`src/rtl/packet_scheduler_pkg.sv`:
```
// Shared types and constants for the monitor-link packet scheduler.
package packet_scheduler_pkg;

  localparam int unsigned PKT_W = 40;
  localparam logic [PKT_W-1:0] AUDIO_REQ_PKT = 40'h0700000000;
  // 41 packet bits + 3 gap bits + 1 turnaround cycle at the sender
  localparam int unsigned HOLDOFF_DEFAULT = 41 + 3 + 1;

  typedef enum logic [1:0] {
    IDLE  = 2'd0,
    HOLD  = 2'd1,
    AUDIO = 2'd2
  } state_t;

endpackage

```
`src/rtl/packet_scheduler_pkt_fifo.sv`:
```
// Synchronous FIFO for low-priority packets; head is visible on pop_data.
module pkt_fifo #(
  parameter int unsigned WIDTH = 40,
  parameter int unsigned DEPTH = 4
) (
  input  logic                     clk,
  input  logic                     rst_n,
  input  logic                     push,
  input  logic [WIDTH-1:0]         push_data,
  input  logic                     pop,
  output logic [WIDTH-1:0]         pop_data,
  output logic [$clog2(DEPTH):0]   count,
  output logic                     full,
  output logic                     empty
);

  localparam int unsigned AW = $clog2(DEPTH);

  logic [WIDTH-1:0] mem [DEPTH];
  logic [AW-1:0]    wr_ptr;
  logic [AW-1:0]    rd_ptr;
  logic             do_push;
  logic             do_pop;

  assign full     = (count == (AW+1)'(DEPTH));
  assign empty    = (count == '0);
  assign do_push  = push & ~full;
  assign do_pop   = pop & ~empty;
  assign pop_data = mem[rd_ptr];

  // Storage carries no reset; only the pointers define validity.
  always_ff @(posedge clk) begin
    if (do_push) mem[wr_ptr] <= push_data;
  end

  always_ff @(posedge clk or negedge rst_n) begin
    if (!rst_n) begin
      wr_ptr <= '0;
      rd_ptr <= '0;
      count  <= '0;
    end else begin
      if (do_push) wr_ptr <= wr_ptr + AW'(1);
      if (do_pop)  rd_ptr <= rd_ptr + AW'(1);
      case ({do_push, do_pop})
        2'b10:   count <= count + (AW+1)'(1);
        2'b01:   count <= count - (AW+1)'(1);
        default: count <= count;
      endcase
    end
  end

endmodule

```
`src/rtl/packet_scheduler.sv`:
```
// Paces control and data packets into the serial sender and generates the
// audio-sample-request mode and tick.
module packet_scheduler
  import packet_scheduler_pkg::*;
#(
  parameter int unsigned FIFO_DEPTH         = 4,
  parameter int unsigned HOLDOFF            = HOLDOFF_DEFAULT,
  parameter int unsigned AUDIO_REQ_INTERVAL = 114
) (
  input  logic             clk,
  input  logic             rst_n,
  input  logic [PKT_W-1:0] ctl_data,
  input  logic             ctl_valid,
  output logic             ctl_ready,
  input  logic [PKT_W-1:0] dat_data,
  input  logic             dat_valid,
  output logic             dat_ready,
  input  logic             audio_enable,
  output logic [PKT_W-1:0] out_data,
  output logic             out_data_valid,
  output logic             audio_sample_request_mode,
  output logic             audio_sample_request_tick,
  output logic             overflow
);

  localparam int unsigned CW = $clog2(FIFO_DEPTH) + 1;
  localparam int unsigned HW = $clog2(HOLDOFF + 1);
  localparam int unsigned TW = $clog2(AUDIO_REQ_INTERVAL + 1);
  localparam logic [HW-1:0] HOLD_LOAD = HW'(HOLDOFF - 1);
  localparam logic [TW-1:0] TICK_LAST = TW'(AUDIO_REQ_INTERVAL - 1);

  state_t           state;
  logic [HW-1:0]    hold_cnt;
  logic [TW-1:0]    tick_cnt;
  logic             run_q;
  logic             ctl_full;
  logic [PKT_W-1:0] ctl_q;

  logic [PKT_W-1:0] fifo_head;
  logic [CW-1:0]    fifo_count;
  logic             fifo_full;
  logic             fifo_empty;
  logic             fifo_push;
  logic             fifo_pop;
  logic             ctl_load;
  logic             ctl_clr;
  logic             pkt_avail;
  logic             issue;
  logic [PKT_W-1:0] issue_pkt;

  // run_q keeps both ready outputs low while reset is asserted.
  assign ctl_ready = run_q & ~ctl_full;
  assign dat_ready = run_q & (fifo_count < CW'(FIFO_DEPTH));

  // Issue decision; the control register always beats the FIFO head.
  always_comb begin
    ctl_load  = ctl_valid & ctl_ready;
    fifo_push = dat_valid & dat_ready & ~fifo_full;
    pkt_avail = ctl_full | ~fifo_empty;
    issue_pkt = ctl_full ? ctl_q : fifo_head;
    issue     = 1'b0;
    case (state)
      IDLE:    issue = ~audio_enable & pkt_avail;
      AUDIO:   issue = audio_sample_request_tick & pkt_avail;
      default: issue = 1'b0;
    endcase
    ctl_clr  = issue & ctl_full;
    fifo_pop = issue & ~ctl_full;
  end

  pkt_fifo #(
    .WIDTH (PKT_W),
    .DEPTH (FIFO_DEPTH)
  ) u_fifo (
    .clk       (clk),
    .rst_n     (rst_n),
    .push      (fifo_push),
    .push_data (dat_data),
    .pop       (fifo_pop),
    .pop_data  (fifo_head),
    .count     (fifo_count),
    .full      (fifo_full),
    .empty     (fifo_empty)
  );

  always_ff @(posedge clk or negedge rst_n) begin
    if (!rst_n) begin
      run_q    <= 1'b0;
      ctl_full <= 1'b0;
      ctl_q    <= '0;
      overflow <= 1'b0;
    end else begin
      run_q <= 1'b1;
      if (ctl_load) begin
        ctl_q    <= ctl_data;
        ctl_full <= 1'b1;
      end else if (ctl_clr) begin
        ctl_full <= 1'b0;
      end
      if ((ctl_valid & ~ctl_ready) | (dat_valid & ~dat_ready)) overflow <= 1'b1;
    end
  end

  // Issue pacing FSM; mode only follows audio_enable from IDLE so it never
  // changes while the sender is mid-transfer.
  always_ff @(posedge clk or negedge rst_n) begin
    if (!rst_n) begin
      state                     <= IDLE;
      hold_cnt                  <= '0;
      out_data                  <= '0;
      out_data_valid            <= 1'b0;
      audio_sample_request_mode <= 1'b0;
    end else begin
      out_data_valid <= issue;
      if (issue) out_data <= issue_pkt;
      case (state)
        IDLE: begin
          audio_sample_request_mode <= audio_enable;
          if (audio_enable) begin
            state <= AUDIO;
          end else if (issue) begin
            state    <= HOLD;
            hold_cnt <= HOLD_LOAD;
          end
        end
        HOLD: begin
          if (hold_cnt <= HW'(1)) begin
            state    <= IDLE;
            hold_cnt <= '0;
          end else begin
            hold_cnt <= hold_cnt - HW'(1);
          end
        end
        AUDIO: begin
          if (!issue && !audio_enable) begin
            state    <= HOLD;
            hold_cnt <= HOLD_LOAD;
          end
        end
        default: state <= IDLE;
      endcase
    end
  end

  // Tick generator: free-runs only while the mode output is high.
  always_ff @(posedge clk or negedge rst_n) begin
    if (!rst_n) begin
      tick_cnt                  <= '0;
      audio_sample_request_tick <= 1'b0;
    end else if (!audio_sample_request_mode) begin
      tick_cnt                  <= '0;
      audio_sample_request_tick <= 1'b0;
    end else if (tick_cnt == TICK_LAST) begin
      tick_cnt                  <= '0;
      audio_sample_request_tick <= 1'b1;
    end else begin
      tick_cnt                  <= tick_cnt + TW'(1);
      audio_sample_request_tick <= 1'b0;
    end
  end

endmodule

```
`config.mk`:
```
export PLATFORM = ihp-sg13g2
export DESIGN_NAME = packet_scheduler
export DESIGN_NICKNAME = d
export VERILOG_FILES = /design/src/rtl/packet_scheduler_pkg.sv /design/src/rtl/packet_scheduler_pkt_fifo.sv /design/src/rtl/packet_scheduler.sv
export SDC_FILE = /design/constraint.sdc
export NUM_CORES = 1
export LEC_CHECK = 0
export BUFFER_PORTS_ARGS = -buffer_cell sg13g2_buf_2
export CORE_MARGIN = 20
export CORE_UTILIZATION = 55
export CTS_CLUSTER_DIAMETER = 60
export DETAILED_ROUTE_END_ITERATION = 6
export PLACE_DENSITY = 0.77
export SLEW_MARGIN = 10
export SYNTH_ARGS = -nofsm -noshare
export SYNTH_HDL_FRONTEND = slang
export SYNTH_SLANG_ARGS = --single-unit
```
`constraint.sdc`:
```
create_clock -name clk -period 1.4 [get_ports clk]
set_clock_uncertainty 0.05 [all_clocks]
set_input_delay 0.14 -clock clk [delete_from_list [all_inputs] [get_ports clk]]
set_output_delay 0.14 -clock clk [all_outputs]
set_load 0.02 [all_outputs]
```
==> metrics.txt, run 1 <==
status complete, no violations; CP endpoint kind flip-flop; fin nets 1375; fin crit share 93.5%; dominant cells by area after synthesis dfrbpq_1 (61%), mux2_1 (17%), mux4_1 (7.1%); Int Power 22.1 mW; FF+latch area 13100 um^2; Syn-to-layout area delta 27.7%; Sum Neg Setup Slack 0 ns; max cap viols 0; max-fanout violation count 0; drt wl/cell 29.5 um; Mean Syn Cell Area 25.9 um^2; multi-input gate area in the final layout 7510 um^2; routed wire length 38.3 mm; die width 237 um; combinational share of power 22.3%; First DRT Iteration DRCs 317; worst slack, placed 0.0771 ns; dpl cells 1165; Final setup viols 0; CTS tree built; clock buffer count from CTS 44; Clk pwr share 24.6%; unique cell type count in the Yosys netlist 32; FMAX 0.764 GHz; number of remaining DRC errors 0; top-level I/O count 131; Syn Inst Count 827; share of the synthesized area in the top cell type 61.3%; CTS Root Cell buf_8; P_leak 903 nW; Crit path required time 1.53 ns; post-synthesis sequential area ratio 61.3%; PortBufs 130; Sink Count 268; Final Hold Vio Count 0; max-slew violation count 0; flops & latches, synth 268; Worst Path Class, Setup flip-flop to flip-flop; critical path arrival 1.44 ns; Initial Utilization 56.5%; Worst VDD drop 10.7 mV; Critical Path Source Type flip-flop; Sw Share 21.4%; register share of total power 53.2%; initial antenna violation count 0; Yosys warnings 1; Mapped Area 21400 um^2; Ant. Diodes 0; share of cells above drive strength 1 17.9%; grt total ovfl 0; Hold WC Path Type input port to flip-flop; area leader, netlist dfrbpq_1; Vias 7492; RSZ-0062 raised after global routing false; most common cell after layout, fill and taps aside dfrbpq_1; final worst slack 0.0910 ns; P_sw 6.01 mW; routability cong. 0.498; CTS clk-pin slew, worst paths 0.03 ns; post-layout power 28.1 mW; die area 56300 um^2; worst-margin pin slew 0.300 ns; Clock Path Buffers 3; Detailed Routing Iterations Pass 1 4; fill cell count 1476; Post-DRT Antenna Nets 0; Vias/cell 5.76; largest net degree at the start of global routing 9; vias in the first global route 8368; most frequent cells in the layout dfrbpq_1 (268), mux2_1 (203), buf_2 (161), tiehi (161), a21oi_1 (82); global-route wire length before repair 59.6 mm; Post-DP HPWL 27.9 mm; max_slew headroom 88.0%; Well Taps 0; Max Fanout on Critical Path 8; power density over cell area 1030 nW/um^2; GRT Util Overall 9.10%; worst-skew pair later-pin latency 0.30 ns; DIE HEIGHT 237 um; min Tclk post-route 1.31 ns; post-route insts no fill 1301; Std-Cell Rows 51; # H-tree levels 3; core box area 37900 um^2
[final cells by class]
class,count,share of cell area (%)
clock buffer,49,7.41
clock inverter,8,0.186
inverter,6,0.119
multi-input combinational,495,27.5
sequential,268,48.0
tie,161,4.27
timing repair buffer,314,12.5
[per-stage QoR]
step                      hold WS (ns)  cell area [um^2]  util (%)
after floorplan                  0.185             22600         -
after global placement           0.239             24000      63.2
after detailed placement         0.242             24000      63.2
after CTS                     0.000993             27300      72.1
after global routing          0.000813             27300      72.1
final                           0.0148             27300      72.1
[logic make-up after synthesis]
group	after synthesis	share of synthesized area, %
AOI/OAI and AO/OA	96	4.09
other	1	0.0339
xor gates and xnor gates	13	0.881
and+or+nand+nor	143	5.77
DFF	268	61.3
buffers and inverters	63	3.61
muxes	243	24.3
[critical path, cell delays in order (launching register included)]
cell and delay (ns):
dfrbpq_1 0.18, nor2b_2 0.13, nand2_1 0.16, nor3_2 0.11, buf_2 0.18, buf_2 0.19
mux2_1 0.19
[layer usage]
metal	vias up	routed length [um]	track usage (%)
Metal3	81	16700	14.4
Metal4	0	593	0.148
Metal1	3984	-	-
Metal2	3427	21000	22.8
Metal5	-	0	0
[synth_stat cells, drive strengths merged]
cell / count
dfrbpq: 268
mux2: 203
a21oi: 82
buf: 57
nor2: 56
and2: 48
mux4: 40
o21ai: 13
nand2: 12
xnor2: 11
inv: 6
nand2b: 6
nor2b: 4
nor3: 4
nand3: 2
nand4: 2
or2: 2
or3: 2
or4: 2
xor2: 2
a221oi: 1
and4: 1
nand3b: 1
nor4: 1
tiehi: 1
[worst paths after layout]
| check | from | endpoint | slack (ns) | cells after the start |
|---|---|---|---|---|
| worst max register to register | run_q | u_fifo.mem[2][11] | 0.09 | 6 |
| worst min register to register | out_data[39] | out_data[39] | 0.25 | 2 |
| worst min-delay path | dat_data[39] | u_fifo.mem[2][39] | 0.01 | 2 |
| max in group asynchronous | rst_n | ctl_q[18] | 0.72 | 3 |
| worst max-delay path | run_q | u_fifo.mem[2][11] | 0.09 | 6 |
| min in group asynchronous | rst_n | out_data[5] | 0.23 | 2 |
[flip-flops by register name (all words and copies together), names as in the netlist, 2 cells and up]
register	cells
ctl_q	40
hold_cnt	6
out_data	40
state	2
tick_cnt	7
u_fifo.count	3
u_fifo.mem	160
u_fifo.rd_ptr	2
u_fifo.wr_ptr	2
[repair_timing]
item                                    CTS  global route
endpoints found under the setup margin    0             6
hold endpoints to repair                148             0
hold buffers                             79             0
resized for setup                         0             2
setup buffers                             0             0
[power by group through the flow]
stage                     logic (mW)  clock network [mW]  registers, mW
final                           6.25                6.91           14.9
after floorplan                 4.24                   0           15.0
after global placement          5.97                   0           15.0
after global routing            6.77                7.22           15.2
after CTS                       6.25                6.95           14.9
after detailed placement        6.06                   0           15.0
Power figures use the tool's default switching activity.
==> run 2, diff against run 1 <==
--- a/config.mk
+++ b/config.mk
@@ -11,6 +11,7 @@
 export CTS_CLUSTER_DIAMETER = 60
 export DETAILED_ROUTE_END_ITERATION = 6
 export PLACE_DENSITY = 0.77
+export RECOVER_POWER = 25
 export SLEW_MARGIN = 10
 export SYNTH_ARGS = -nofsm -noshare
 export SYNTH_HDL_FRONTEND = slang
==> constraint.sdc (replaced) <==
create_clock -name clk -period 1.6 [get_ports clk]
set_clock_uncertainty 0.05 [all_clocks]
set_input_delay 0.16 -clock clk [delete_from_list [all_inputs] [get_ports clk]]
set_output_delay 0.16 -clock clk [all_outputs]
set_load 0.02 [all_outputs]
==> run 2 against run 1 <==
Register-to-register slack gained 0.07 ns; sequential power down 12%; first-iteration DRC count is 20% higher; hold slack improved by 0.011 ns; global-route usage decreased by 0.16 points; critical path type unchanged; critical endpoint is now u_fifo.mem[3][10]; largest power group unchanged.
==> metrics.txt, run 2 (synthesis gave the netlist of run 1 again) <==
fin nets 1336; Sum Neg Setup Slack 0 ns; Metal3 Wirelength 16.3 mm; CP endpoint kind flip-flop; Detailed Routing Iterations Pass 1 4; First DRT Iteration DRCs 380; Hold WC Path Type input port to flip-flop; register share of total power 53.1%; post-route insts no fill 1259; combinational share of power 21.8%; Post-DRT Antenna Nets 0; max_slew headroom 88.1%; RSZ-0062 raised after global routing false; CP max stage cell buf_1; grt peak-use layer Metal2; Initial Utilization 56.5%; CTS Hold Bufs 39; fin crit share 89.7%; Syn-to-layout area delta 25.3%; r2r worst-path depth 6; Sink Count 268; routability cong. 0.499; die width 237 um; Bufs and invs on worst path 1; routed wire length 38.0 mm; dpl cell area 24000 um^2; global-route wire length before repair 58.0 mm; worst-margin pin slew 0.298 ns; GRT Util Overall 8.94%; Vias 7246; max-slew violation count 0; GRT Metal2 Usage 22.3%; CTS clk-pin slew, worst paths 0.03 ns; Setup Buffers After CTS 0; post-layout power 24.6 mW; Global Route Metal3 Usage 14.1%; Worst path depth 6; clock buffer count from CTS 44; Ant. Diodes 0; Int Power 19.4 mW; max cap viols 0; Metal4 Usage GRT 0.179%; max-fanout violation count 0; P_leak 910 nW; Final Hold Vio Count 0; Worst VDD drop 15.0 mV; Crit path required time 1.73 ns; most common cell after layout, fill and taps aside dfrbpq_1; number of remaining DRC errors 0; initial antenna violation count 0; post_cts resized 0; final std cell area, no fill 26800 um^2; WHS Path Cells 2; share of cells above drive strength 1 17.3%; end-of-flow core utilization 70.7%; PortBufs 130; Worst Path Class, Setup flip-flop to flip-flop; Clk pwr share 25.1%; worst-skew pair later-pin latency 0.30 ns; largest net degree at the start of global routing 9; Final setup viols 0; Post-DP HPWL 28.2 mm; Sw Share 21.3%; vias in the first global route 8049; Vias/cell 5.76; CTS tree built; drt wl/cell 30.2 um; Metal4 wire len 625 um; crit-path max cell delay 0.27 ns; Std-Cell Rows 51; P_sw 5.25 mW; Largest regs u_fifo.mem (160), ctl_q (40), out_data (40); delay-heaviest family, CP simple AND/OR/NAND/NOR gates; Crit. Startpoint run_q; most frequent cells in the layout dfrbpq_1 (268), mux2_1 (203), tiehi (161), buf_2 (147), a21oi_1 (82); Top reg by flops u_fifo.mem; max FFs per register 160; # H-tree levels 3; critical register-to-register path startpoint run_q; hold path start dat_data[19]; grt total ovfl 0; core box area 37900 um^2; die area 56300 um^2; Max Fanout on Critical Path 8; min Tclk post-route 1.43 ns; Clock Path Buffers 3; Well Taps 0; dpl cells 1158; top-level I/O count 131; DIE HEIGHT 237 um; FMAX 0.697 GHz; power density over cell area 918 nW/um^2; Critical Path Source Type flip-flop; critical path arrival 1.57 ns; Metal2 WL 21.1 mm; status complete, no violations; CTS Root Cell buf_8; crit-path cells nor2b_2 -> and2_1 -> nand2_2 -> nor2_2 -> buf_1 -> mux2_1
-- run 2: final cells by class --
class,instances,area (um^2)
Timing Repair Buffer,275,2870
Inverter,6,32.7
Tie cell,161,1170
Clock buffer,51,2100
Clock inverter,3,18.1
Fill cell,1563,11100
Multi-Input combinational cell,495,7510
Sequential cell,268,13100
-- run 2: layer usage --
metal	up-vias	share of wire, %
Metal3	68	43
Metal4	0	1.6
Metal1	3901	-
Metal2	3277	56
Metal5	-	0
-- run 2: stage by stage --
step | worst slack [ns] | hold slack, ns
floorplan | 0.385 | 0.205
global placement | 0.232 | 0.238
detailed placement | 0.193 | 0.244
CTS | 0.166 | 0.000821
global route | 0.0593 | 0.000592
finish | 0.165 | 0.0253
-- run 2: power by group through the flow --
stage	clock [mW]	combinational [mW]	sequential [mW]
after floorplan	0	3.71	13.1
after global placement	0	5.16	13.1
after detailed placement	0	5.27	13.1
after CTS	6.23	5.36	13.1
after global routing	6.46	5.82	13.3
final	6.18	5.36	13.1
-- run 2: path summary, 6_finish.rpt --
check,endpoint,slack [ns]
max reg2reg,u_fifo.mem[3][10],0.17
max in group asynchronous,ctl_q[34],0.76
min reg2reg,hold_cnt[5],0.25
min,u_fifo.mem[3][19],0.03
max,u_fifo.mem[3][10],0.17
min in group asynchronous,state[1],0.19
==> run 3, diff against run 2 <==
--- a/config.mk
+++ b/config.mk
@@ -10,7 +10,7 @@
 export CORE_UTILIZATION = 55
 export CTS_CLUSTER_DIAMETER = 60
 export DETAILED_ROUTE_END_ITERATION = 6
-export PLACE_DENSITY = 0.77
+export PLACE_DENSITY = 0.79
 export RECOVER_POWER = 25
 export SLEW_MARGIN = 10
 export SYNTH_ARGS = -nofsm -noshare
==> run 3 against run 2 <==
Register-to-register slack improved by 0.05 ns; core utilization increased by 0.086 points; wire length increased by 0.83%; combinational power increased by 2%; clock-buffer cell count decreased by 1; flip-flop and latch count unchanged; hold slack got worse by 0.0032 ns; via count increased by 0.59%; largest power group unchanged; die area unchanged; fmax increased by 3.3%; critical path type unchanged.
==> metrics.txt, run 3 (synthesis gave the netlist of run 1 again) <==
status complete, no violations; vias in the first global route 7949; CP endpoint kind flip-flop; min Tclk post-route 1.39 ns; grt peak-use layer Metal2; Syn-to-layout area delta 25.4%; end-of-flow core utilization 70.8%; Post-DP HPWL 28.2 mm; die area 56300 um^2; fill cell count 1527; Detailed Routing Iterations Pass 1 4; GRT Util Overall 8.93%; worst-skew pair later-pin latency 0.31 ns; fin nets 1344; Ant. Diodes 0; crit-path cells or4_1 -> and4_1 -> buf_8 -> buf_1 -> buf_1 -> nor2_1 -> a21oi_1; CTS Hold Bufs 43; cell mode on critical path buf_1; max-fanout violation count 0; CTS clk-pin slew, worst paths 0.03 ns; Final setup viols 0; hold path start dat_data[4]; die width 237 um; Sink Count 268; max_slew headroom 87.0%; Top reg by flops u_fifo.mem; GRT Metal2 Usage 21.9%; largest net degree at the start of global routing 9; Hold Path Sink u_fifo.mem[2][4]; FMAX 0.720 GHz; Setup Buffers After CTS 0; drt wl/cell 30.1 um; critical register-to-register path startpoint ctl_full; power density over cell area 917 nW/um^2; grt total ovfl 0; post_cts resized 0; Clock Path Buffers 3; number of remaining DRC errors 0; Post-DRT Antenna Nets 0; Metal4 Usage GRT 0.0779%; Crit path required time 1.72 ns; Initial Utilization 56.5%; most common cell after layout, fill and taps aside dfrbpq_1; Global Route Metal3 Usage 14.5%; CP max stage cell dfrbpq_1; initial antenna violation count 0; Std-Cell Rows 51; most frequent cells in the layout dfrbpq_1 (268), mux2_1 (203), tiehi (161), buf_2 (144), a21oi_1 (82); routed wire length 38.3 mm; critical path arrival 1.51 ns; Max Fanout on Critical Path 8; Vias 7289; Hold WC Path Type input port to flip-flop; # H-tree levels 3; fin crit share 86.8%; core box area 37900 um^2; DIE HEIGHT 237 um; top-level I/O count 131; Reg2Reg Setup Slack 0.21 ns; routability cong. 0.499; Sum Neg Setup Slack 0 ns; CTS Root Cell buf_8; max-slew violation count 0; post-layout power 24.6 mW; Well Taps 0; Worst Path Class, Setup flip-flop to flip-flop; r2r worst-path depth 7; P_leak 917 nW; FF-to-FF End out_data[25]; PortBufs 130; Worst VDD drop 24.9 mV; max FFs per register 160; worst-margin pin slew 0.326 ns; RSZ-0062 raised after global routing false; Largest regs u_fifo.mem (160), ctl_q (40), out_data (40); clock buffer count from CTS 44; First DRT Iteration DRCs 341; share of cells above drive strength 1 16.5%; Critical Path Source Type flip-flop; global-route wire length before repair 57.5 mm; WHS Path Cells 2; CTS tree built; max cap viols 0; Vias/cell 5.73; Final Hold Vio Count 0; crit-path max cell delay 0.25 ns
## run 3: cell types whose count changed in the layout (fill, tap and decap cells not counted)
| cell | delta |
|---|---|
| inv_1 | +5 |
| buf_16 | -1 |
| buf_8 | -5 |
| buf_1 | +7 |
| dlygate4sd3_1 | +8 |
| buf_2 | -3 |
| buf_4 | +1 |
## run 3: power by group
part | total, mW | switching [mW] | internal (mW)
clock network | 6.09 | 2.00 | 4.09
logic | 5.45 | 2.40 | 3.06
registers | 13.1 | 0.901 | 12.2
## run 3: metrics by stage
step	cells	setup slack [ns]	hold slack [ns]	area, um^2
after CTS	1259	0.195	0.000219	26700
final	1271	0.211	0.0221	26900
after global routing	1271	0.0883	-0.00109	26900
after detailed placement	1158	0.235	0.239	23900
after global placement	1158	0.241	0.241	23900
after floorplan	987	0.385	0.205	22600
## run 3: worst max-delay path, delay by kind of cell (launching register included)
| family | cells | cell delay, ns |
|---|---|---|
| DFF | 1 | 0.25 |
| buffers and inverters | 3 | 0.40 |
| AOI/OAI and AO/OA | 1 | 0.10 |
| and+or+nand+nor | 3 | 0.46 |
## run 3: final cells by class
type                       count  area (um^2)  area share (%)
clock inverter                 8         45.4           0.169
multi-input combinational    495         7510            28.0
tie                          161         1170            4.35
inverter                       6         32.7           0.122
sequential                   268        13100            48.9
timing repair buffer         283         2920            10.9
clock buffer                  50         2050            7.63
## run 3: how the worst max path moves through the flow
| stage | end | start | cells past startpoint |
|---|---|---|---|
| finish | out_data[25] | ctl_full | 7 |
| global route | out_data[23] | ctl_full | 7 |
| CTS | u_fifo.mem[3][15] | run_q | 6 |
| detailed placement | u_fifo.mem[3][15] | run_q | 6 |
| global placement | u_fifo.mem[2][6] | run_q | 6 |
| floorplan | u_fifo.mem[3][0] | run_q | 7 |
## run 3: metal layers
| layer | part of all wire [%] | routed length (um) | vias up |
|---|---|---|---|
| Metal3 | 44 | 16900 | 72 |
| Metal4 | 1.0 | 397 | 0 |
| Metal2 | 55 | 21000 | 3289 |
| Metal5 | 0 | 0 | - |
| Metal1 | - | - | 3928 |
